### src/rtl/pes_piso_framer.sv
// Parallel-in, serial-out framer: start bit (0), WIDTH data bits LSB-first,
// STOP_BITS stop bits (1), each held CLKS_PER_BIT clocks; line idles high.
module pes_piso_framer #(
    parameter int WIDTH        = 8,
    parameter int STOP_BITS    = 1,
    parameter int CLKS_PER_BIT = 1
) (
    input  logic             clk,
    input  logic             reset,
    input  logic [WIDTH-1:0] in_data,
    input  logic             in_valid,
    output logic             in_ready,
    output logic             serial_out,
    output logic             bit_valid,
    output logic             busy,
    output logic             frame_done
);

    localparam logic [1:0] S_IDLE  = 2'd0;
    localparam logic [1:0] S_START = 2'd1;
    localparam logic [1:0] S_DATA  = 2'd2;
    localparam logic [1:0] S_STOP  = 2'd3;

    localparam int TICK_W  = (CLKS_PER_BIT > 1) ? $clog2(CLKS_PER_BIT) : 1;
    localparam int CNT_MAX = (WIDTH > STOP_BITS) ? WIDTH : STOP_BITS;
    localparam int BIT_W   = (CNT_MAX > 1) ? $clog2(CNT_MAX) : 1;

    localparam logic [TICK_W-1:0] TICK_LAST = TICK_W'(CLKS_PER_BIT - 1);
    localparam logic [BIT_W-1:0]  DATA_LAST = BIT_W'(WIDTH - 1);
    localparam logic [BIT_W-1:0]  STOP_LAST = BIT_W'(STOP_BITS - 1);

    logic [1:0]        state_q, state_d;
    logic [TICK_W-1:0] tick_q, tick_d;
    logic [BIT_W-1:0]  bit_q, bit_d;
    logic [WIDTH-1:0]  shift_q, shift_d;
    logic              serial_q, serial_d;

    logic bit_end;
    logic last_stop;
    logic accept;

    assign bit_end   = (tick_q == TICK_LAST);
    // The final stop-bit cycle doubles as an accept slot so frames can abut.
    assign last_stop = (state_q == S_STOP) && (bit_q == STOP_LAST) && bit_end;
    assign in_ready  = (state_q == S_IDLE) || last_stop;
    assign accept    = in_valid && in_ready;

    assign frame_done = last_stop;
    assign bit_valid  = (state_q == S_DATA);
    assign busy       = (state_q != S_IDLE);
    assign serial_out = serial_q;

    always_comb begin
        // NOTE: every output of this block gets a default first so no latch is inferred.
        state_d = state_q;
        tick_d  = tick_q;
        bit_d   = bit_q;
        shift_d = shift_q;

        case (state_q)
            S_IDLE: begin
                if (accept) begin
                    state_d = S_START;
                    tick_d  = '0;
                    bit_d   = '0;
                    shift_d = in_data;
                end
            end
            S_START: begin
                if (bit_end) begin
                    state_d = S_DATA;
                    tick_d  = '0;
                    bit_d   = '0;
                end else begin
                    tick_d = tick_q + TICK_W'(1);
                end
            end
            S_DATA: begin
                if (bit_end) begin
                    tick_d  = '0;
                    shift_d = shift_q >> 1;
                    if (bit_q == DATA_LAST) begin
                        state_d = S_STOP;
                        bit_d   = '0;
                    end else begin
                        bit_d = bit_q + BIT_W'(1);
                    end
                end else begin
                    tick_d = tick_q + TICK_W'(1);
                end
            end
            default: begin
                if (bit_end) begin
                    tick_d = '0;
                    if (bit_q == STOP_LAST) begin
                        bit_d = '0;
                        if (accept) begin
                            state_d = S_START;
                            shift_d = in_data;
                        end else begin
                            state_d = S_IDLE;
                        end
                    end else begin
                        bit_d = bit_q + BIT_W'(1);
                    end
                end else begin
                    tick_d = tick_q + TICK_W'(1);
                end
            end
        endcase

        // The line level is a function of the next state so serial_out is a flop.
        case (state_d)
            S_START: serial_d = 1'b0;
            S_DATA:  serial_d = shift_d[0];
            default: serial_d = 1'b1;
        endcase
    end

    // NOTE: sequential state uses non-blocking assignments only; reset forces the idle-high line.
    always_ff @(posedge clk or posedge reset) begin
        if (reset) begin
            state_q  <= S_IDLE;
            tick_q   <= '0;
            bit_q    <= '0;
            shift_q  <= '0;
            serial_q <= 1'b1;
        end else begin
            state_q  <= state_d;
            tick_q   <= tick_d;
            bit_q    <= bit_d;
            shift_q  <= shift_d;
            serial_q <= serial_d;
        end
    end

endmodule

### config.mk
export PLATFORM = asap7
export DESIGN_NAME = pes_piso_framer
export DESIGN_NICKNAME = d
export VERILOG_FILES = /design/src/rtl/pes_piso_framer.sv
export SDC_FILE = /design/constraint.sdc
export NUM_CORES = 1
export LEC_CHECK = 0
export ABC_AREA = 1
export BUFFER_PORTS_ARGS = -buffer_cell BUFx4_ASAP7_75t_R
export CORE_MARGIN = 2
export CORE_UTILIZATION = 49
export CORNER = BC
export DETAILED_ROUTE_END_ITERATION = 10
export HOLD_SLACK_MARGIN = 6.0
export PLACE_DENSITY_LB_ADDON = 0.05
export SKIP_LAST_GASP = 1
export SYNTH_ARGS = -nofsm -noshare
export SYNTH_HDL_FRONTEND = slang
export SYNTH_SLANG_ARGS = --single-unit
### constraint.sdc
# times in ps, capacitances in fF
create_clock -name clk -period 165 [get_ports clk]
set_input_delay 24.75 -clock clk [delete_from_list [all_inputs] [get_ports clk]]
set_output_delay 24.75 -clock clk [all_outputs]
set_load 5 [all_outputs]
==> results.txt, run 1 <==
----------------------------------------------------
[Drt]
  Antenna viol nets, final ... 0
  Routed via count divided by cell count ... 5.29
  M2 routed wirelength after detailed routing ... 94 µm
  DRC viols ... 0
  Final wirelength ... 246 µm
  Detailed-route wire length per cell ... 1.41 µm
  Via total after detailed routing ... 925
  First drt pass iteration count ... 2
  WL M3 ... 118 µm
  DR iter-0 viols ... 5
  Sum of M4 wire segment lengths after detailed routing ... 25 µm

[Setup path]
  Type of element capturing the critical path ... output pin
  Required arrival time at the worst endpoint ... 140 ps
  Maximum fanout encountered on the critical timing path ... 3
  CP startpoint kind ... flip-flop
  Crit-path cells ... INVx3 -> NAND2x2 -> OAI21x1 -> BUFx3 -> BUFx6f
  Worst-path cell with the longest stage delay ... DFFASRHQNx1
  Crit path arrival time ... 153 ps
  CP max stage delay ... 59 ps
  Classification of the worst setup path ... reg2out
  R2R setup slack ... -7 ps

[Clock tree]
  Max H-tree Level ... 1
  Clock root buffer master ... BUFx2
  Clock transition at the register clock pins on the worst setup and hold paths after CTS ... 20 ps
  Clock latency reported for the late side of the worst-skew pair ... 32 ps
  Number of buffers created by CTS ... 3
  Clock net sink count ... 14
  CTS Hold Bufs ... 0
  Clock tree from TritonCTS ... done
  Worst-case clock buffer depth ... 2

[Power and ir drop]
  Cell leakage power ... 0.0103 µW
  Maximum VDD drop ... 0.0184 V
  Power density normalized to cell area ... 54,100 nW/µm²

[Global route]
  Wire length of the first global-routing pass ... 406 µm
  Via count of the first global-routing pass ... 893
  Sum of overflow across all layers after global routing ... 0
  GRT Util Overall ... 0.0401
  Pin count of the biggest net entering global routing ... 15

[Logic synthesis]
  Number of cells produced by synthesis ... 87
  Share of the synthesized area in the top cell type ... 0.444
  Average cell area after synthesis ... 0.137 µm²
  Post-synthesis async set-or-reset flop share ... 1.00
  Count of cell types in the netlist ... 19
  Commonest cells post-synth ... INVx1 (17), DFFASRHQNx1 (14), OAI21x1 (10)
  Warnings from Yosys ... 1
  Number of flip-flops and latches in the synthesized netlist ... 14
  Post-synthesis cell area ... 11.9 µm²
  Cell taking the most area after synthesis ... DFFASRHQNx1
  Top cells by area, synth ... DFFASRHQNx1 (44%), OAI21x1 (9.8%), INVx1 (6.2%), OA21x2 (6.0%), OR2x2 (5.9%)
  Most used flip-flop cell after synthesis ... DFFASRHQNx1
  Proportion of synthesized chip area in sequential cells ... 0.444
  Most used standard cell by instance count after synthesis ... INVx1

[STA]
  Endpoints failing setup ... 5
  Max Clock Skew ... 2.01 ps
  Highest attainable clock frequency ... 5620 MHz
  Setup WS post-layout ... -13.0 ps
  Unrepaired setup endpoints after global routing ... true
  Actual transition at the worst max-transition pin ... 86.8 ps
  Final min period ... 178 ps
  Worst relative slew slack ... 0.729
  Pins Over Slew Limit ... 0
  Part of the cycle the worst path needs ... 1.08
  Number of hold violations in the final report ... 0
  Hold Worst Slack ... 14.3 ps

[Layout]
  Final cell area excluding filler cells ... 17.8 µm²
  Number of antenna repair diodes ... 0
  Filler instances ... 101
  Area taken by multi-input logic gates ... 5.74 µm²
  Post-layout utilization of the core ... 0.799
  Synth-to-Final Area Change ... 49.2%
  Number of nets in the layout ... 153
  Share of final-layout standard cells stronger than drive strength 1 ... 0.482
  Register cell area after layout ... 5.31 µm²

[Floorplanning]
  Die X ... 8.94 µm
  I/O pin count ... 16
  Die height ... 8.94 µm
  Core outline area ... 22.3 µm²
  Die Footprint ... 79.9 µm²
  Starting density of the core ... 0.535
  Std-Cell Rows ... 17

[Place]
  Final estimated routing congestion in global placement ... 0.489
  Post-DP HPWL ... 194 µm
  Port bufs ... 15
  Total cell area at the placement stage ... 16.2 µm²

[Flow run]
  Max Cap Viol ... 0

[Outcome]
  Failing checks ... setup timing
  Outcome ... finished, violations left

[Hold path]
  Hold Crit Class ... in2async

----------------------------------------------------
## placed cells by master, fill, tap and decap left out, types with 3 or more instances in the layout
master / n
INVx1: 16
NAND2x2: 5
DFFASRHQNx1: 14
NAND2x1: 5
OAI21x1: 10
BUFx4: 11
OR2x2: 8
TIEHIx1: 14
OA21x2: 7
BUFx6f: 7
NOR2x1: 4
BUFx2: 3
BUFx3: 19
## path summary, 6_finish.rpt
| check | start | cells after the start | endpoint |
|---|---|---|---|
| worst min register to register | shift_q[2] | 1 | shift_q[2] |
| max in group asynchronous | reset | 2 | serial_out |
| worst max register to register | state_q[1] | 8 | serial_out |
| min in group clk | in_data[5] | 4 | shift_q[5] |
| worst max-delay path | state_q[1] | 5 | in_ready |
| worst min-delay path | reset | 2 | shift_q[5] |
## area by class of cell
| cell class | instances | share of cell area |
|---|---|---|
| multi-input combinational | 52 | 0.322 |
| tie | 14 | 0.0344 |
| tap | 34 | 0.0556 |
| inverter | 20 | 0.0540 |
| sequential | 14 | 0.298 |
| clock buffer | 4 | 0.0221 |
| timing repair buffer | 37 | 0.214 |
## metrics by stage
stage	setup TNS [ps]	instances	setup WS (ps)	total power (µW)
finish	-41.4	175	-13.0	964
global route	-76.2	175	-17.9	996
CTS	-45.0	173	-12.1	931
detailed placement	-0.352	162	-0.220	776
global placement	0	162	3.47	768
floorplan	-155	100	-25.1	620
## power by group
group	internal, µW	total (µW)	switching [µW]
registers	204	251	47.3
clock network	51.7	95.6	43.9
logic	318	617	299
## logic make-up after synthesis
family	after synthesis	share of synthesized area
AO/OA/AOI/OAI	27	0.254
AND/OR/NAND/NOR	25	0.220
buffers and inverters	20	0.0781
flip-flops	14	0.444
other	1	0.00366
## worst max-delay path: cells and delay by family, from the launching register on
kind                   cells  cell delay (ps)
AOI/OAI and AO/OA          1               11
buffers and inverters      3               42
DFF                        1               59
and+or+nand+nor            1                8
## flip-flops by register name, indices dropped and copies added (netlist names)
signal,flops
serial_out,1
state_q,2
bit_q,3
shift_q,8
## metal layers
metal,global-route usage,vias to the layer above,part of all wire
M5,0.0141,0,0.037
M6,0,0,0
M7,0,-,0
M3,0.0755,47,0.48
M2,0.0899,498,0.38
M1,-,369,-
M4,0.0165,11,0.10
## timing repair
item,4_1_cts,5_1_grt
pin swaps,3,5
setup endpoints to repair,9,12
gates resized for setup,9,8
hold endpoints to repair,0,0
setup buffers,7,3
Power figures use the tool's default switching activity.
==> run 2, diff against run 1 <==
Settings changed: ABC_AREA 1 to 0.
==> results.txt, run 2 <==
----------------------------------------------------
[Outcome]
  Outcome ... finished, violations left
  Failing checks ... setup timing

[Logic synthesis]
  Post-synthesis cell area ... 11.4 µm²
  Commonest cells post-synth ... INVx1 (17), DFFASRHQNx1 (14), AO222x2 (7)
  Post-synthesis async set-or-reset flop share ... 1.00
  Share of the synthesized area in the top cell type ... 0.466
  Number of cells produced by synthesis ... 78
  Warnings from Yosys ... 1
  Number of flip-flops and latches in the synthesized netlist ... 14
  Most used flip-flop cell after synthesis ... DFFASRHQNx1
  Average cell area after synthesis ... 0.146 µm²
  Most used standard cell by instance count after synthesis ... INVx1
  Top cells by area, synth ... DFFASRHQNx1 (47%), AO222x2 (11%), INVx1 (6.5%), OA21x2 (4.5%), AND2x2 (3.8%)
  Cell taking the most area after synthesis ... DFFASRHQNx1
  Proportion of synthesized chip area in sequential cells ... 0.466
  Count of cell types in the netlist ... 21

[Drt]
  DR iter-0 viols ... 51
  Antenna viol nets, final ... 0
  Via total after detailed routing ... 886
  Detailed-route wire length per cell ... 1.41 µm
  Sum of M4 wire segment lengths after detailed routing ... 28 µm
  First drt pass iteration count ... 2
  M2 routed wirelength after detailed routing ... 77 µm
  Routed via count divided by cell count ... 5.72
  DRC viols ... 0
  WL M3 ... 101 µm
  Final wirelength ... 219 µm

[STA]
  Highest attainable clock frequency ... 5640 MHz
  Max Clock Skew ... 1.98 ps
  Endpoints failing setup ... 2
  Worst relative slew slack ... 0.902
  Actual transition at the worst max-transition pin ... 31.5 ps
  Number of hold violations in the final report ... 0
  Final min period ... 177 ps
  Unrepaired setup endpoints after global routing ... true
  Sum of negative setup slack ... -18.2 ps
  Pins Over Slew Limit ... 0
  Setup WS post-layout ... -12.4 ps
  Part of the cycle the worst path needs ... 1.08

[Clock tree]
  Clock net sink count ... 14
  Clock transition at the register clock pins on the worst setup and hold paths after CTS ... 18 ps
  Number of buffers created by CTS ... 3
  Clock root buffer master ... BUFx2
  Clock latency reported for the late side of the worst-skew pair ... 31 ps
  Max H-tree Level ... 1
  Clock tree from TritonCTS ... done
  CTS Hold Bufs ... 0
  Worst-case clock buffer depth ... 2

[Hold path]
  Hold Crit Class ... in2reg
  Number of cells traversed by the worst hold path ... 3

[Setup path]
  R2R setup slack ... 0.8 ps
  Type of element capturing the critical path ... output pin
  CP startpoint kind ... flip-flop
  Number of cells traversed by the worst register-to-register path ... 6
  Required arrival time at the worst endpoint ... 140 ps
  Maximum fanout encountered on the critical timing path ... 3
  Classification of the worst setup path ... reg2out
  Crit path arrival time ... 153 ps

[Place]
  Number of placed cells counting well taps ... 142
  Pre-CTS setup slack ... 10.3 ps
  Port bufs ... 15
  Post-DP HPWL ... 166 µm
  Final estimated routing congestion in global placement ... 0.488

[Floorplanning]
  Die height ... 8.82 µm
  I/O pin count ... 16
  Std-Cell Rows ... 17
  Die Footprint ... 77.8 µm²
  Starting density of the core ... 0.522
  Core outline area ... 21.8 µm²
  Die X ... 8.82 µm

[Layout]
  Filler instances ... 96
  Largest registers ... shift_q: 8 flops, bit_q: 3 flops, state_q: 2 flops
  Number of nets in the layout ... 133
  Commonest non-fill, non-tap cell in the layout ... INVx1
  Synth-to-Final Area Change ... 41.6%
  Number of antenna repair diodes ... 0
  Area taken by multi-input logic gates ... 5.03 µm²
  Register cell area after layout ... 5.31 µm²
  Number of flip-flops in the largest register ... 8
  Register ranked first by flip-flop count ... shift_q
  Share of final-layout standard cells stronger than drive strength 1 ... 0.504
  Final instance count without filler cells ... 155
  Commonest cells after routing, fill and taps aside ... INVx1 (16), DFFASRHQNx1 (14), TIEHIx1 (14), BUFx3 (14), BUFx4 (12)

[Power and ir drop]
  Maximum VDD drop ... 0.0199 V
  Power density normalized to cell area ... 57,700 nW/µm²
  Cell leakage power ... 0.00879 µW
  Power Total ... 930 µW

[Global route]
  Via count of the first global-routing pass ... 816
  Sum of overflow across all layers after global routing ... 0
  Pin count of the biggest net entering global routing ... 15
  Wire length of the first global-routing pass ... 358 µm
  GRT Util Overall ... 0.0364

[Flow run]
  Max Cap Viol ... 0

----------------------------------------------------
run 2: changes by cell type in the layout (fill, tap and decap cells not counted), moves of 3 or more:
cell     previous run  this run
AO21x1              1         4
NOR2x1              4         0
AND2x2              0         3
AO222x2             0         7
OR2x2               8         0
BUFx6f              7         2
OAI21x1            10         1
BUFx3              19        14
NAND2x2             5         0
run 2: cell type report:
type / count / share of cell area
multi-input combinational: 41 / 0.312
clock buffer: 4 / 0.0244
tie: 14 / 0.0380
sequential: 14 / 0.329
tap: 34 / 0.0615
timing repair buffer: 30 / 0.184
inverter: 18 / 0.0506
run 2: critical path, cell delays in order (launching register included):
cell,delay [ps]
DFFASRHQNx1,45
AND3x2,25
AND3x4,23
NOR2x2,9
INVx2,6
BUFx6f,13
run 2: kinds of logic (layout without fill, tap and decap cells):
logic type,count (synthesis),after routing,share of synthesized area
DFF,14,14,0.466
other,1,14,0.00384
AOI/OAI and AO/OA,23,23,0.257
and+or+nand+nor,17,17,0.150
xor gates and xnor gates,1,1,0.0141
buffers and inverters,22,52,0.109
run 2: stage by stage:
stage	hold WS (ps)	cell area, µm²	util
2_1_floorplan	27.0	12.0	-
3_3_place_gp	45.2	14.6	0.668
3_5_place_dp	45.5	14.6	0.668
4_1_cts	10.0	15.8	0.725
5_1_grt	9.24	16.1	0.739
6_report	10.3	16.1	0.739
run 2: timing repair:
item / CTS / global route
endpoints found under the setup margin: 4 / 11
gates resized for setup: 7 / 4
setup buffers: 7 / 2
run 2: per-layer routing:
metal  part of all wire  vias up  GRT usage
M1                    -      341          -
M2                 0.35      485     0.0732
M3                 0.46       50     0.0641
M4                 0.13       10     0.0231
M5                0.055        0     0.0202
M6                    0        0          0
M7                    0        -          0
run 2: final timing paths:
kind                            start          to
setup / recovery             bit_q[0]    in_ready
hold / removal             in_data[0]  shift_q[0]
setup reg to reg           state_q[0]  state_q[0]
hold reg to reg            shift_q[0]  shift_q[0]
max in group asynchronous       reset  serial_out
min in group asynchronous       reset  state_q[0]
run 2: power by group:
group          internal, µW  switching (µW)  total (µW)  leakage [µW]
clock network          51.6            41.1        92.7      0.000283
registers               199            26.0         225       0.00157
logic                   335             278         613       0.00694
==> run 3, diff against run 2 <==
--- a/config.mk
+++ b/config.mk
@@ -10,3 +10,3 @@
 export CORE_MARGIN = 2
-export CORE_UTILIZATION = 49
+export CORE_UTILIZATION = 54
 export CORNER = BC
@@ -19 +19,2 @@
 export SYNTH_SLANG_ARGS = --single-unit
+export TNS_END_PERCENT = 100
==> constraint.sdc (replaced) <==
# times in ps, capacitances in fF
create_clock -name clk -period 180 [get_ports clk]
set_input_delay 9 -clock clk [delete_from_list [all_inputs] [get_ports clk]]
set_output_delay 9 -clock clk [all_outputs]
set_load 5 [all_outputs]
==> results.txt, run 3 (synthesized netlist as in run 2, its figures left out) <==
----------------------------------------------------
[Power and ir drop]
  Cell Int Power ... 488 µW
  Maximum VDD drop ... 0.0170 V
  Portion of total power attributed to the clock network ... 0.110
  Combinational Power Share ... 0.626
  Power density normalized to cell area ... 49,700 nW/µm²
  Proportion of power drawn by flip-flops and latches ... 0.263
  Power Total ... 793 µW
  NetSw ... 305 µW
  Cell leakage power ... 0.00822 µW
  Sw frac ... 0.384

[Layout]
  Post-layout utilization of the core ... 0.815
  Number of nets in the layout ... 136
  Area taken by multi-input logic gates ... 4.96 µm²
  Number of antenna repair diodes ... 0
  Commonest non-fill, non-tap cell in the layout ... INVx1
  Commonest cells after routing, fill and taps aside ... INVx1 (17), DFFASRHQNx1 (14), TIEHIx1 (14), BUFx2 (14), BUFx4 (14)
  Largest registers ... shift_q: 8 flops, bit_q: 3 flops, state_q: 2 flops
  Share of final-layout standard cells stronger than drive strength 1 ... 0.500
  Synth-to-Final Area Change ... 40.2%
  Number of flip-flops in the largest register ... 8
  Register ranked first by flip-flop count ... shift_q
  Filler instances ... 90
  Final cell area excluding filler cells ... 16.0 µm²
  Register cell area after layout ... 5.31 µm²

[Clock tree]
  Clock root buffer master ... BUFx2
  Max H-tree Level ... 1
  Clock transition at the register clock pins on the worst setup and hold paths after CTS ... 20 ps
  Clock latency reported for the late side of the worst-skew pair ... 32 ps
  Number of buffers created by CTS ... 3
  Clock net sink count ... 14
  Clock tree from TritonCTS ... done
  Worst-case clock buffer depth ... 2

[Setup path]
  CP startpoint kind ... flip-flop
  Classification of the worst setup path ... reg2out
  Required arrival time at the worst endpoint ... 171 ps
  Crit path arrival time ... 162 ps
  Type of element capturing the critical path ... output pin
  R2R Path Start ... bit_q[2]
  Crit path launch ... bit_q[2]
  Maximum fanout encountered on the critical timing path ... 3

[Global route]
  Sum of overflow across all layers after global routing ... 0
  Via count of the first global-routing pass ... 881
  Wire length of the first global-routing pass ... 406 µm
  Pin count of the biggest net entering global routing ... 15
  GRT Util Overall ... 0.0410

[Drt]
  Antenna viol nets, final ... 0
  DRC viols ... 0
  First drt pass iteration count ... 2
  Final wirelength ... 237 µm
  Detailed-route wire length per cell ... 1.52 µm
  Via total after detailed routing ... 941
  DR iter-0 viols ... 77
  Routed via count divided by cell count ... 6.03

[STA]
  Part of the cycle the worst path needs ... 0.950
  Sum of negative setup slack ... 0 ps
  Max Clock Skew ... 2.38 ps
  Worst relative slew slack ... 0.726
  Actual transition at the worst max-transition pin ... 87.6 ps
  Highest attainable clock frequency ... 5850 MHz
  Unrepaired setup endpoints after global routing ... false
  Pins Over Slew Limit ... 0
  Final min period ... 171 ps
  Number of hold violations in the final report ... 0
  Endpoints failing setup ... 0

[Floorplanning]
  Die Footprint ... 73.8 µm²
  Die X ... 8.59 µm
  Die height ... 8.59 µm
  Std-Cell Rows ... 16
  Core outline area ... 19.6 µm²
  I/O pin count ... 16
  Starting density of the core ... 0.581

[Place]
  Port bufs ... 15
  Post-DP HPWL ... 172 µm
  Total cell area at the placement stage ... 14.4 µm²
  Final estimated routing congestion in global placement ... 0.549

[Hold path]
  Hold Crit Start ... in_valid
  Hold Crit Class ... in2reg

[Flow run]
  Max Cap Viol ... 0

[Outcome]
  Outcome ... completed

----------------------------------------------------
## run 3: power by group through the flow
stage,clock network (µW),registers [µW],logic [µW]
3_3_place_gp,0,212,461
4_1_cts,86.7,207,486
6_report,87.3,209,497
2_1_floorplan,0,214,384
3_5_place_dp,0,213,464
5_1_grt,92.7,212,515
## run 3: timing repair
action                                 in CTS  in global routing
setup endpoints to repair                   1                  1
endpoints found under the hold margin      21                  0
pin swaps                                   0                  1
hold buffers                               11                  0
gates resized for setup                     0                  3
setup buffers                               2                  0
## run 3: metal layers
metal | vias up | global-route usage | wire length [µm]
M7 | - | 0 | 0
M6 | 0 | 0 | 0
M5 | 0 | 0.0202 | 16
M4 | 16 | 0.0238 | 35
M3 | 79 | 0.0760 | 110
M2 | 499 | 0.0811 | 75
M1 | 347 | - | -
## run 3: layout make-up
type	count	area share
Inverter	18	0.0502
Clock buffer	4	0.0247
Multi-Input combinational cell	41	0.311
Tap cell	32	0.0584
Tie cell	14	0.0384
Timing Repair Buffer	33	0.185
Sequential cell	14	0.332
## run 3: stage by stage
stage	hold slack (ps)	setup WS (ps)	cells
floorplan	11.2	13.1	91
global placement	29.2	30.6	139
detailed placement	29.8	27.8	139
CTS	6.99	1.09	156
global route	6.28	1.94	156
finish	7.56	9.03	156
## run 3: final timing paths
path,depth (start not counted),slack [ps],to
max,5,9,in_ready
min,3,8,shift_q[7]
max reg2reg,4,24,shift_q[3]
min reg2reg,2,49,shift_q[0]
max in group asynchronous,3,129,serial_out
min in group asynchronous,3,11,bit_q[2]
## run 3: critical path, cell delays in order, from the launching register on
cell and delay [ps]:
DFFASRHQNx1 47, AND3x4 26, AND3x4 22, NOR2x2 10, INVx1 8, BUFx4f 16
